===== src/rtl/pipe_stage_reg.sv =====
// Valid/ready pipeline stage: one main register plus a one-entry skid buffer.
// Optional statistics counters are built when PIPE_STAGE_STATS_EN is defined.
module pipe_stage_reg #(
  parameter int unsigned          DATA_W  = 64,
  parameter logic [DATA_W-1:0]    NOP_VAL = '0
) (
  input  logic              clk,
  input  logic              rst,
  input  logic              freeze,
  input  logic              flush,
  input  logic              in_valid,
  input  logic [DATA_W-1:0] in_data,
  output logic              in_ready,
  output logic              out_valid,
  output logic [DATA_W-1:0] out_data,
  input  logic              out_ready,
  input  logic              stats_clr,
  output logic [15:0]       stall_cnt,
  output logic [15:0]       bubble_cnt
);

  // state   | meaning
  // S_EMPTY | no entry held, main = NOP_VAL
  // S_ONE   | main holds the only entry
  // S_FULL  | main holds the older entry, skid the younger
  typedef enum logic [1:0] {
    S_EMPTY = 2'd0,
    S_ONE   = 2'd1,
    S_FULL  = 2'd2
  } state_t;

  state_t            state_q, state_d;
  logic [DATA_W-1:0] main_q, main_d;
  logic [DATA_W-1:0] skid_q, skid_d;
  logic              accept, take;

  always_comb begin
    in_ready  = ~freeze & (state_q != S_FULL);
    out_valid = ~freeze & (state_q != S_EMPTY);
    accept    = in_valid & in_ready;
    take      = out_valid & out_ready;
    out_data  = main_q;
  end

  // freeze needs no explicit term here: it already forces accept and take low.
  always_comb begin
    state_d = state_q;
    main_d  = main_q;
    skid_d  = skid_q;
    if (flush) begin
      state_d = S_EMPTY;
      main_d  = NOP_VAL;
      skid_d  = NOP_VAL;
    end else begin
      case (state_q)
        S_EMPTY: begin
          if (accept) begin
            state_d = S_ONE;
            main_d  = in_data;
          end
        end
        S_ONE: begin
          if (accept && take) begin
            main_d = in_data;
          end else if (accept) begin
            state_d = S_FULL;
            skid_d  = in_data;
          end else if (take) begin
            state_d = S_EMPTY;
            main_d  = NOP_VAL;
          end
        end
        S_FULL: begin
          if (take) begin
            state_d = S_ONE;
            main_d  = skid_q;
            skid_d  = NOP_VAL;
          end
        end
        default: begin
          state_d = S_EMPTY;
          main_d  = NOP_VAL;
          skid_d  = NOP_VAL;
        end
      endcase
    end
  end

  always_ff @(posedge clk) begin
    if (rst) begin
      state_q <= S_EMPTY;
      main_q  <= NOP_VAL;
      skid_q  <= NOP_VAL;
    end else begin
      state_q <= state_d;
      main_q  <= main_d;
      skid_q  <= skid_d;
    end
  end

`ifdef PIPE_STAGE_STATS_EN
  logic [15:0] stall_cnt_q, stall_cnt_d;
  logic [15:0] bubble_cnt_q, bubble_cnt_d;

  // Saturating counters; stats_clr wins over a same-cycle increment.
  always_comb begin
    stall_cnt_d  = stall_cnt_q;
    bubble_cnt_d = bubble_cnt_q;
    if (stats_clr) begin
      stall_cnt_d  = '0;
      bubble_cnt_d = '0;
    end else begin
      if ((state_q != S_EMPTY) && !take && (stall_cnt_q != 16'hFFFF))
        stall_cnt_d = stall_cnt_q + 16'd1;
      if (out_ready && !freeze && (state_q == S_EMPTY) && (bubble_cnt_q != 16'hFFFF))
        bubble_cnt_d = bubble_cnt_q + 16'd1;
    end
  end

  always_ff @(posedge clk) begin
    if (rst) begin
      stall_cnt_q  <= '0;
      bubble_cnt_q <= '0;
    end else begin
      stall_cnt_q  <= stall_cnt_d;
      bubble_cnt_q <= bubble_cnt_d;
    end
  end

  assign stall_cnt  = stall_cnt_q;
  assign bubble_cnt = bubble_cnt_q;
`else
  logic unused_stats_clr;
  assign unused_stats_clr = stats_clr;
  assign stall_cnt        = '0;
  assign bubble_cnt       = '0;
`endif

endmodule

===== config.mk =====
export PLATFORM = ihp-sg13g2
export DESIGN_NAME = pipe_stage_reg
export DESIGN_NICKNAME = d
export VERILOG_FILES = /design/src/rtl/pipe_stage_reg.sv
export SDC_FILE = /design/constraint.sdc
export NUM_CORES = 1
export LEC_CHECK = 0
export BUFFER_PORTS_ARGS = -buffer_cell sg13g2_buf_2
export CAP_MARGIN = 20
export CELL_PAD_IN_SITES_DETAIL_PLACEMENT = 1
export CELL_PAD_IN_SITES_GLOBAL_PLACEMENT = 1
export CORE_UTILIZATION = 48
export CTS_CLUSTER_SIZE = 5
export DETAILED_ROUTE_END_ITERATION = 7
export PLACE_DENSITY_LB_ADDON = 0.1
export SLEW_MARGIN = 20
export SYNTH_ARGS = -nofsm -noshare
export SYNTH_HDL_FRONTEND = slang
export SYNTH_SLANG_ARGS = --single-unit
export TNS_END_PERCENT = 10

===== constraint.sdc =====
create_clock -name clk -period 2.5 [get_ports clk]
set_input_delay 0.125 -clock clk [delete_from_list [all_inputs] [get_ports clk]]
set_output_delay 0.125 -clock clk [all_outputs]
set_load 0.05 [all_outputs]

===== ihp-sg13g2_excerpts/config.mk =====
# Some lines of ihp-sg13g2/config.mk
# The design's config.mk overrides what is set with ?=.
export DONT_USE_CELLS += \
sg13g2_lgcp_1 \
sg13g2_sighold \
sg13g2_slgcp_1 \
sg13g2_dfrbp_2
export CORE_MARGIN ?= 17.5
export PLACE_DENSITY ?= 0.65
export MIN_ROUTING_LAYER    ?= Metal2
export MAX_ROUTING_LAYER    ?= Metal5

===== ihp-sg13g2_excerpts/tech.lef =====
# Some lines of ihp-sg13g2/lef/sg13g2_tech.lef
LAYER Metal2
  TYPE ROUTING ;
  DIRECTION VERTICAL ;
  PITCH 0.48 ;
  WIDTH 0.20 ;
END Metal2
LAYER Metal3
  TYPE ROUTING ;
  DIRECTION HORIZONTAL ;
  PITCH 0.42 ;
  WIDTH 0.20 ;
END Metal3
LAYER Metal4
  TYPE ROUTING ;
  DIRECTION VERTICAL ;
  PITCH 0.48 ;
  WIDTH 0.20 ;
END Metal4
LAYER Metal5
  TYPE ROUTING ;
  DIRECTION HORIZONTAL ;
  PITCH 0.42 ;
  WIDTH 0.20 ;
END Metal5
# Some lines of ihp-sg13g2/lef/sg13g2_stdcell.lef
SITE CoreSite
  CLASS CORE ;
  SIZE 0.48 BY 3.78 ;
END CoreSite

===== ihp-sg13g2_excerpts/setRC.tcl =====
# Some lines of ihp-sg13g2/setRC.tcl
# Resistance in kohm and capacitance in pF, per um of wire. Final timing uses extracted values instead.
set_layer_rc -layer Metal2 -resistance 2.53519E-03 -capacitance 1.69121E-04
set_layer_rc -layer Metal3 -resistance 1.54329E-03 -capacitance 1.82832E-04
set_layer_rc -layer Metal4 -resistance 6.31424E-04 -capacitance 1.66454E-04
set_layer_rc -layer Metal5 -resistance 6.84051E-04 -capacitance 8.57431E-05
set_wire_rc -signal -resistance 2.07259E-03 -capacitance 1.73072E-04
set_wire_rc -clock -resistance 2.48603E-03 -capacitance 1.44812E-04

===== ihp-sg13g2_excerpts/cells.lib =====
/* Parts of the Liberty data used for synthesis and timing (excerpt, values as in the source).
   Cells: for some kinds of gate, the type with the most total area after synthesis of the first
   run. Some cells of the worst setup path after layout of the first run are included. Delay tables
   are given for some arcs of that path, cut to the rows and columns near its slews and loads. Where
   several tables fit an arc's edges, the slowest sets its delay; tables that set no delay on this
   path are left out. Other cells, attributes and tables are omitted. */
/* ihp-sg13g2/lib/sg13g2_stdcell_typ_1p20V_25C.lib */
library (sg13g2_stdcell_typ_1p20V_25C) {
  delay_model : table_lookup;
  capacitive_load_unit (1,pf);
  leakage_power_unit : "1pW";
  time_unit : "1ns";
  voltage_unit : "1V";
  nom_temperature : 25;
  nom_voltage : 1.2;
  operating_conditions (sg13g2_stdcell_typ_1p20V_25C) {
    process : 1;
    temperature : 25;
    voltage : 1.2;
  }
  lu_table_template (TIMING_DELAY_7x7ds1) {
    variable_1 : input_net_transition;
    variable_2 : total_output_net_capacitance;
  }
  cell (sg13g2_a221oi_1) {
    area : 14.5152;
    cell_leakage_power : 157.856;
    pin (Y) {
      direction : "output";
      function : "!((A1*A2)+(B1*B2)+C1)";
      timing () {
        related_pin : "A1";
        timing_sense : negative_unate;
        timing_type : combinational;
        when : "(A2 * B1 * !B2 * !C1)";
        cell_rise (TIMING_DELAY_7x7ds1) {
          index_1 ("0.0186, 0.0966, 0.174");
          index_2 ("0.0234, 0.039, 0.0648, 0.108");
          values ( \
            "0.30735, 0.444921, 0.671691, 1.05128", \
            "0.3378, 0.475713, 0.703604, 1.08316", \
            "0.360753, 0.498959, 0.72667, 1.1073" \
          );
        }
      }
      timing () {
        related_pin : "A2";
        timing_sense : negative_unate;
        timing_type : combinational;
        when : "(A1 * !B1 * !B2 * !C1)";
        cell_fall (TIMING_DELAY_7x7ds1) {
          index_1 ("0.0186, 0.0966, 0.174");
          index_2 ("0.001, 0.0234");
          values ( \
            "0.0552026, 0.155315", \
            "0.0883934, 0.192661", \
            "0.112074, 0.226075" \
          );
        }
      }
    }
    pin (A1) {
      direction : "input";
      capacitance : 0.00296655;
    }
    pin (A2) {
      direction : "input";
      capacitance : 0.00300247;
    }
    pin (B1) {
      direction : "input";
      capacitance : 0.00292453;
    }
    pin (B2) {
      direction : "input";
      capacitance : 0.00302059;
    }
    pin (C1) {
      direction : "input";
      capacitance : 0.0028559;
    }
  }
  cell (sg13g2_and2_1) {
    area : 9.072;
    cell_leakage_power : 137.61;
    pin (X) {
      direction : "output";
      function : "(A*B)";
    }
    pin (A) {
      direction : "input";
      capacitance : 0.00254256;
    }
    pin (B) {
      direction : "input";
      capacitance : 0.00253612;
    }
  }
  cell (sg13g2_buf_1) {
    area : 7.2576;
    pin (X) {
      direction : "output";
      function : "A";
      timing () {
        related_pin : "A";
        timing_sense : positive_unate;
        timing_type : combinational;
        cell_rise (TIMING_DELAY_7x7ds1) {
          index_1 ("0.0186, 0.0966, 0.174");
          index_2 ("0.001, 0.0234, 0.039, 0.0648");
          values ( \
            "0.0497009, 0.115315, 0.158891, 0.230819", \
            "0.0829743, 0.149228, 0.192875, 0.26469", \
            "0.103788, 0.170779, 0.214343, 0.286279" \
          );
        }
      }
    }
    pin (A) {
      direction : "input";
      capacitance : 0.00226339;
    }
  }
  cell (sg13g2_buf_2) {
    area : 9.072;
    pin (X) {
      direction : "output";
      function : "A";
      timing () {
        related_pin : "A";
        timing_sense : positive_unate;
        timing_type : combinational;
        cell_rise (TIMING_DELAY_7x7ds1) {
          index_1 ("0.3294, 0.6408");
          index_2 ("0.0468, 0.078");
          values ( \
            "0.229717, 0.272788", \
            "0.287749, 0.330368" \
          );
        }
      }
    }
    pin (A) {
      direction : "input";
      capacitance : 0.00261926;
    }
  }
  cell (sg13g2_buf_8) {
    area : 23.5872;
    cell_leakage_power : 692.69;
    pin (X) {
      direction : "output";
      function : "A";
    }
    pin (A) {
      direction : "input";
      capacitance : 0.00856578;
    }
  }
  cell (sg13g2_dfrbpq_1) {
    area : 48.9888;
    cell_leakage_power : 510.516;
    pin (Q) {
      direction : "output";
      function : "IQ";
      timing () {
        related_pin : "CLK";
        timing_sense : non_unate;
        timing_type : rising_edge;
        cell_rise (TIMING_DELAY_7x7ds1) {
          index_1 ("0.0186, 0.0966");
          index_2 ("0.001, 0.0234");
          values ( \
            "0.156312, 0.221556", \
            "0.193883, 0.259702" \
          );
        }
      }
    }
    pin (CLK) {
      direction : "input";
      capacitance : 0.00276968;
    }
    pin (D) {
      direction : "input";
      capacitance : 0.00141962;
    }
    pin (RESET_B) {
      direction : "input";
      capacitance : 0.00508666;
    }
    ff (IQ,IQN) {
      clear : "RESET_B'";
      clocked_on : "CLK";
      next_state : "D";
    }
  }
  cell (sg13g2_mux2_1) {
    area : 18.144;
    cell_leakage_power : 246.339;
    pin (X) {
      direction : "output";
      function : "(!S*A0)+(S*A1)";
    }
    pin (A0) {
      direction : "input";
      capacitance : 0.00278055;
    }
    pin (A1) {
      direction : "input";
      capacitance : 0.00288461;
    }
    pin (S) {
      direction : "input";
      capacitance : 0.00505031;
    }
  }
  cell (sg13g2_nor2_1) {
    area : 7.2576;
    pin (Y) {
      direction : "output";
      function : "!(A+B)";
      timing () {
        related_pin : "B";
        timing_sense : negative_unate;
        timing_type : combinational;
        cell_fall (TIMING_DELAY_7x7ds1) {
          index_1 ("0.0966, 0.174");
          index_2 ("0.001, 0.0234, 0.039");
          values ( \
            "0.0431965, 0.119781, 0.157191", \
            "0.0545436, 0.154157, 0.198188" \
          );
        }
      }
    }
    pin (A) {
      direction : "input";
      capacitance : 0.00304068;
    }
    pin (B) {
      direction : "input";
      capacitance : 0.00291906;
    }
  }
}

* Cells and area after synthesis of the first run, for the excerpt's cell types
** Instances and area
- dfrbpq_1 :: count 130, total area 6368.5 um2
- mux2_1 :: count 65, total area 1179.4 um2
- and2_1 :: count 129, total area 1170.3 um2
- a221oi_1 :: count 65, total area 943.5 um2
- buf_8 :: count 27, total area 636.9 um2
- buf_1 :: count 52, total area 377.4 um2
- nor2_1 :: count 9, total area 65.3 um2
- buf_2 :: count 6, total area 54.4 um2
- types not in the excerpt (16) :: count 293, total area 2658.0 um2
- total :: count 776, total area 13453.7 um2

* Cell delays on the worst setup path of the routed design of the first run
With extracted wires. A load is pins plus wire; the timer also models wire resistance, so a delay can differ from the table's value at that load.
** Launch
- Path kind :: register -> register
- Launch clock arrival :: 0.3600 ns
** Arcs
- dfrbpq_1 :: pins CLK->Q, transitions rise->rise, wire delay to the input 0.0000 ns, input transition 0.0219 ns, fanout 4, output load 0.0148 pF, arc delay 0.1982 ns
- buf_1 :: pins A->X, transitions rise->rise, wire delay to the input 0.0001 ns, input transition 0.0687 ns, fanout 7, output load 0.0291 pF, arc delay 0.1528 ns
- nor2_1 :: pins B->Y, transitions rise->fall, wire delay to the input 0.0003 ns, input transition 0.1245 ns, fanout 3, output load 0.0130 pF, arc delay 0.0925 ns
- a221oi_1 :: pins A1->Y, transitions fall->rise, wire delay to the input 0.0002 ns, input transition 0.0762 ns, fanout 6, output load 0.0443 pF, arc delay 0.5139 ns
- buf_2 :: pins A->X, transitions rise->rise, wire delay to the input 0.0003 ns, input transition 0.5982 ns, fanout 8, output load 0.0636 pF, arc delay 0.3018 ns
- buf_1 :: pins A->X, transitions rise->rise, wire delay to the input 0.0019 ns, input transition 0.1408 ns, fanout 3, output load 0.0136 pF, arc delay 0.1325 ns
- a221oi_1 :: pins A2->Y, transitions rise->fall, wire delay to the input 0.0001 ns, input transition 0.0660 ns, fanout 1, output load 0.0027 pF, arc delay 0.0832 ns
- dlygate4sd3_1 :: pins A->X, transitions fall->fall, wire delay to the input 0.0000 ns, input transition 0.0675 ns, fanout 1, output load 0.0026 pF, arc delay 0.3916 ns
** End of the path
- Data arrival time :: 2.2294 ns
- Required time :: 2.7467 ns
- Path slack :: 0.5174 ns

==> flow_summary_export.csv, run 1 <==
group,metric,value,unit
clocking,cts_made_buffers,49,
clocking,cts.sinks,130,
worst_hold_path,holdPathEnd,"state_q[0]",
clocking,cts_tree,"done",
timing,slew_headroom,76.1,%
job,cap_viol_max_count,0,
timing,period_share,79.3,%
placement,gp_congestion,0.586,
cells_and_area,finish.net_count,1246,
critical_path,slowest_delay,0.51,ns
critical_path,critPathMaxFanout,8,
placement,io_buffers,135,
timing,maxSlewViolCount,0,
timing,period_needed,1.98,ns
synthesis,synth_ff_type,"dfrbpq_1",
synthesis,synth_cell_types,24,
routing,final_antenna_net_count,0,
timing,drv_fanout,1,
timing,tns,0,ns
clocking,cts_resized,0,
cells_and_area,syn2layout_area_growth,30.5,%
routing,totalWireLength,31100,um
worst_hold_path,min_from,"in_valid",
floorplanning,core_area,0.0272,mm^2
synthesis,synth-seq-area-share,47.3,%
floorplanning,dieArea,0.0410,mm^2
critical_path,worstReg2RegStart,"state_q[0]",
synthesis,netlist_instances,776,
floorplanning,tap-cell-count,0,
synthesis,syn_avg_cell_area,17.3,um^2
critical_path,worstSetupPathType,"reg2reg",
timing,grt_setup_unrepaired,"no",
timing,worst_slew_pin_slew,0.598,ns
status,status,"complete, but fails checks",
routing,first_iter_violations,303,
critical_path,crit_path_end_kind,"flip-flop",
critical_path,cp_cell_sequence,"buf_1, nor2_1, a221oi_1, buf_2, buf_1, a221oi_1, dlygate4sd3_1",
timing,holdWs,0.0673,ns
critical_path,cp-start-kind,"flip-flop",
timing,hold_viol,0,
worst_hold_path,hold_depth,4,
critical_path,r2r_end,"out_data[30]",
synthesis,synth.most_common_cell,"dfrbpq_1",
critical_path,r2r_cells,7,
routing,vias,6267,
synthesis,synth_top_area_share,47.3,%
clocking,h-tree-depth,5,
timing,setup_viol,0,
clocking,clkLatencyLatePin,0.37,ns
synthesis,yosysTopAreaCell,"dfrbpq_1",
clocking,clock_path_buffers,3,
routing,metal3_length,13000,um
routing,dr.pass1.iters,4,
floorplanning,die_w,202,um
critical_path,critPathArrivalTime,2.23,ns
cells_and_area,diodes,0,
floorplanning,initial_utilization,49.6,%
critical_path,cp_slowest_cell,"a221oi_1",
worst_hold_path,hold_path_class,"in2reg",
synthesis,synth_area_leaders,"dfrbpq_1 (47%), mux2_1 (8.8%), and2_1 (8.7%), a221oi_1 (7.0%), buf_8 (4.7%)",
critical_path,crit_family,"buffers and inverters",
clocking,clk_pin_slew_worst_paths,0.02,ns
timing,clock_skew,0.00610,ns
synthesis,synth_common_cells,"dfrbpq_1 (130), and2_1 (129), inv_1 (66), nand2_1 (66)",
routing,route.metal4.wl,562,um
floorplanning,dieHeight,202,um
critical_path,path_buf_inv,4,
grt,grt_antenna_before_repair,0,
routing,drc,0,
floorplanning,row_count,43,
synthesis,synth_area,0.0135,mm^2
routing,via_per_inst,5.33,
grt,grt_max_degree,17,
power,powerDensity,340,mW/mm^2
grt,grt_usage,10.2,%
cells_and_area,nFillCells,1765,
floorplanning,pin_count,169,
status,failed_checks,"fanout limit",
grt,grt_pass1_wl,49000,um
cells_and_area,final_layout_size_suffix_gt1_share,16.4,%
power,p_leak,611,nW
clocking,cts_root_buf,"buf_8",
power,p_total,0.00597,W
routing,avgRoutedWirePerCell,26.5,um
placement,dp_hpwl,22700,um
grt,grt_remaining_overflow,0,
timing,fmax,504,MHz
critical_path,ff2ff_setup_slack,0.52,ns
synthesis,synth-seq-cells,130,
power,ir_drop,12.5,mV
synthesis,yosys_warnings,1,
critical_path,required,2.75,ns
routing,drt-metal2-wl,17600,um
grt,grt_pass1_vias,6951,
==> through the flow <==
step                instance area, um^2  cells  setup slack (ns)  utilization [%]
floorplan                         14600    936              1.55                -
global placement                  15000   1057             0.771             55.1
detailed placement                15000   1057             0.711             55.1
CTS                               17600   1175             0.596             64.7
global route                      17600   1175             0.374             64.7
finish                            17600   1175             0.517             64.7
==> area by class of cell <==
class	instances	area (um^2)	share of cell area, %
Clock inverter	2	10.9	0.0620
Sequential cell	130	6370	36.3
Clock buffer	49	1500	8.56
Timing Repair Buffer	288	2960	16.9
Multi-Input combinational cell	478	5180	29.5
Tie cell	162	1180	6.69
Inverter	66	359	2.05
==> metal layers <==
layer   global-route usage, %  part of all wire, %
Metal4                  0.324                  1.8
Metal2                   26.4                   56
Metal3                   15.4                   42
Metal5                      0                    0
==> tightest hold or removal path, stage by stage <==
cell and delay (ns):
buf_2 0.09, o21ai_1 0.06, a22oi_1 0.07, nor2_1 0.04
==> sequential cells by signal, indices dropped and copies added (netlist names) <==
signal and count:
out_data 64, state_q 2, skid_q 64
==> timing repair <==
item,in CTS,in global routing
setup buffers,0,0
hold buffers,67,0
hold endpoints to repair,76,0
==> report_power, final <==
part | switching [W] | total, W | internal [W]
Combinational | 0.000282 | 0.000437 | 0.000155
Sequential | 0.0000127 | 0.00288 | 0.00287
Clock | 0.000763 | 0.00266 | 0.00190
Total | 0.00106 | 0.00597 | 0.00492
==> worst max path at each step <==
stage | start | end | slack [ns] | depth (start not counted)
2_1_floorplan | state_q[0] | out_data[0] | 1.55 | 7
3_3_place_gp | freeze | out_data[25] | 0.77 | 8
3_5_place_dp | freeze | out_data[22] | 0.71 | 8
4_1_cts | state_q[0] | out_data[30] | 0.60 | 7
5_1_grt | state_q[0] | out_data[30] | 0.37 | 7
6_report | state_q[0] | out_data[30] | 0.52 | 7
==> cells in the final DEF (no fill, tap or decap), types with 16 or more instances in the layout <==
master / count
dlygate4sd3_1: 67
buf_16: 16
mux2_1: 65
and2_1: 129
buf_2: 138
tiehi: 130
inv_1: 68
nand2_1: 66
buf_8: 34
nand3_1: 64
a221oi_1: 65
or2_1: 65
tielo: 32
buf_1: 82
dfrbpq_1: 130
==> kinds of logic after synthesis <==
kind of cell	after synthesis	synth area share [%]
other	2	0.108
flip-flops	130	47.3
multiplexers	65	8.77
AO/OA/AOI/OAI	73	7.63
buffers and inverters	166	14.1
AND/OR/NAND/NOR	340	22.1
No activity file was read; power rests on OpenSTA's default activity.
==> run 2: changes to the inputs <==
Settings changed: CORE_UTILIZATION 48 to 45.
Clock period 2.5 ns to 2.04 ns, I/O delays scaled along.
==> flow_summary_export.csv, run 2 (synthesized netlist as in run 1, its figures left out) <==
group,metric,value,unit
power,p_leak,746,nW
routing,final_antenna_net_count,0,
routing,drc,0,
grt,grt_usage,9.31,%
clocking,cts_tree,"done",
cells_and_area,final_common_cell,"buf_2",
grt,grt_remaining_overflow,0,
timing,grt_setup_unrepaired,"no",
clocking,h-tree-depth,5,
critical_path,r2r_end,"skid_q[12]",
power,ir_drop,5.80,mV
floorplanning,dieArea,0.0432,mm^2
critical_path,required,2.29,ns
routing,vias,6033,
status,status,"complete, but fails checks",
floorplanning,core_area,0.0293,mm^2
timing,setup_viol,0,
timing,hold_viol,0,
routing,via_per_inst,5.08,
critical_path,worstReg2RegStart,"state_q[0]",
floorplanning,pin_count,169,
clocking,clkLatencyLatePin,0.37,ns
critical_path,crit_start,"state_q[0]",
critical_path,r2r_cells,7,
placement,io_buffers,135,
cells_and_area,syn2layout_area_growth,31.1,%
critical_path,critPathMaxFanout,8,
placement,dp.cells,1073,
clocking,cts_made_buffers,49,
routing,totalWireLength,29900,um
timing,worst_slew_pin_slew,0.329,ns
floorplanning,tap-cell-count,0,
cells_and_area,finish.net_count,1259,
floorplanning,die_w,208,um
cells_and_area,final_cells,1188,
cells_and_area,final_cell_mix,"buf_2 (142), dfrbpq_1 (130), tiehi (130)",
grt,grt_max_degree,17,
cells_and_area,final_layout_size_suffix_gt1_share,16.6,%
clocking,cts.sinks,130,
cells_and_area,diodes,0,
critical_path,worstSetupPathType,"reg2reg",
critical_path,cp-start-kind,"flip-flop",
power,powerDensity,415,mW/mm^2
status,failed_checks,"fanout limit",
routing,avgRoutedWirePerCell,25.2,um
timing,maxSlewViolCount,0,
grt,grt_antenna_before_repair,0,
routing,first_iter_violations,294,
worst_hold_path,hold_path_class,"in2reg",
critical_path,ff2ff_setup_slack,0.54,ns
timing,clock_skew,0.00632,ns
clocking,clk_pin_slew_worst_paths,0.02,ns
timing,period_needed,1.50,ns
timing,period_share,73.4,%
critical_path,critPathArrivalTime,1.75,ns
timing,fmax,668,MHz
timing,tns,0,ns
critical_path,crit_end,"skid_q[12]",
grt,grt_pass1_vias,6807,
floorplanning,row_count,45,
job,cap_viol_max_count,0,
clocking,clock_path_buffers,3,
placement,gp_congestion,0.528,
placement,dp_hpwl,22500,um
timing,drv_fanout,1,
clocking,cts_setup_buffers,0,
clocking,cts_root_buf,"buf_8",
floorplanning,initial_utilization,45.9,%
critical_path,crit_path_end_kind,"flip-flop",
timing,slew_headroom,86.9,%
floorplanning,dieHeight,208,um
grt,grt_pass1_wl,46100,um
routing,dr.pass1.iters,4,
run 2: cell count changes in the layout (fill, tap and decap cells not counted), sizes merged:
| cell | before | now |
|---|---|---|
| buf | 270 | 286 |
| dlygate4sd3 | 67 | 64 |
run 2: worst min-delay path by stage:
stage	start	endpoint	cells past startpoint
6_report	in_valid	state_q[0]	4
4_1_cts	in_valid	state_q[0]	4
5_1_grt	in_valid	state_q[0]	4
3_3_place_gp	in_data[16]	out_data[16]	3
2_1_floorplan	in_data[18]	out_data[18]	2
3_5_place_dp	out_data[15]	out_data[15]	2
run 2: routing by layer:
metal	wire length (um)	track usage, %
Metal2	16900	23.6
Metal3	12700	14.5
Metal4	404	0.0719
Metal5	0	0
run 2: critical path, cell delays in order, from the launching register on:
cell and delay, ns:
dfrbpq_1 0.20, buf_1 0.16, nor2b_2 0.17, and2_1 0.18, buf_1 0.22, buf_1 0.22
and2_1 0.14, mux2_1 0.09
run 2: final cells by class:
type                    count  area (um^2)
fillers                  1920        11700
inverters                  66          359
clock inverters             2         10.9
clock buffers              49         1500
repair buffers            301         3040
multi-input cells         478         5180
flip-flops and latches    130         6370
tie cells                 162         1180
run 2: repair_timing:
item,in CTS,in global routing
hold endpoints to repair,106,0
resized for setup,0,0
hold buffers,64,0
run 2: metrics by stage:
step           setup WS [ns]  cell area [um^2]  total power, W  utilization, %  hold slack, ns
2_1_floorplan           1.09             14600         0.00390               -           0.215
3_3_place_gp           0.537             15100         0.00400            51.4           0.289
3_5_place_dp           0.513             15100         0.00400            51.4           0.291
4_1_cts                0.513             17600         0.00735            60.2         0.00137
5_1_grt                0.362             17600         0.00753            60.2         0.00882
6_report               0.542             17600         0.00732            60.2          0.0308
run 2: where the power goes:
group          internal (W)  switching, W
clock network       0.00232      0.000943
logic              0.000189      0.000339
registers           0.00351     0.0000147
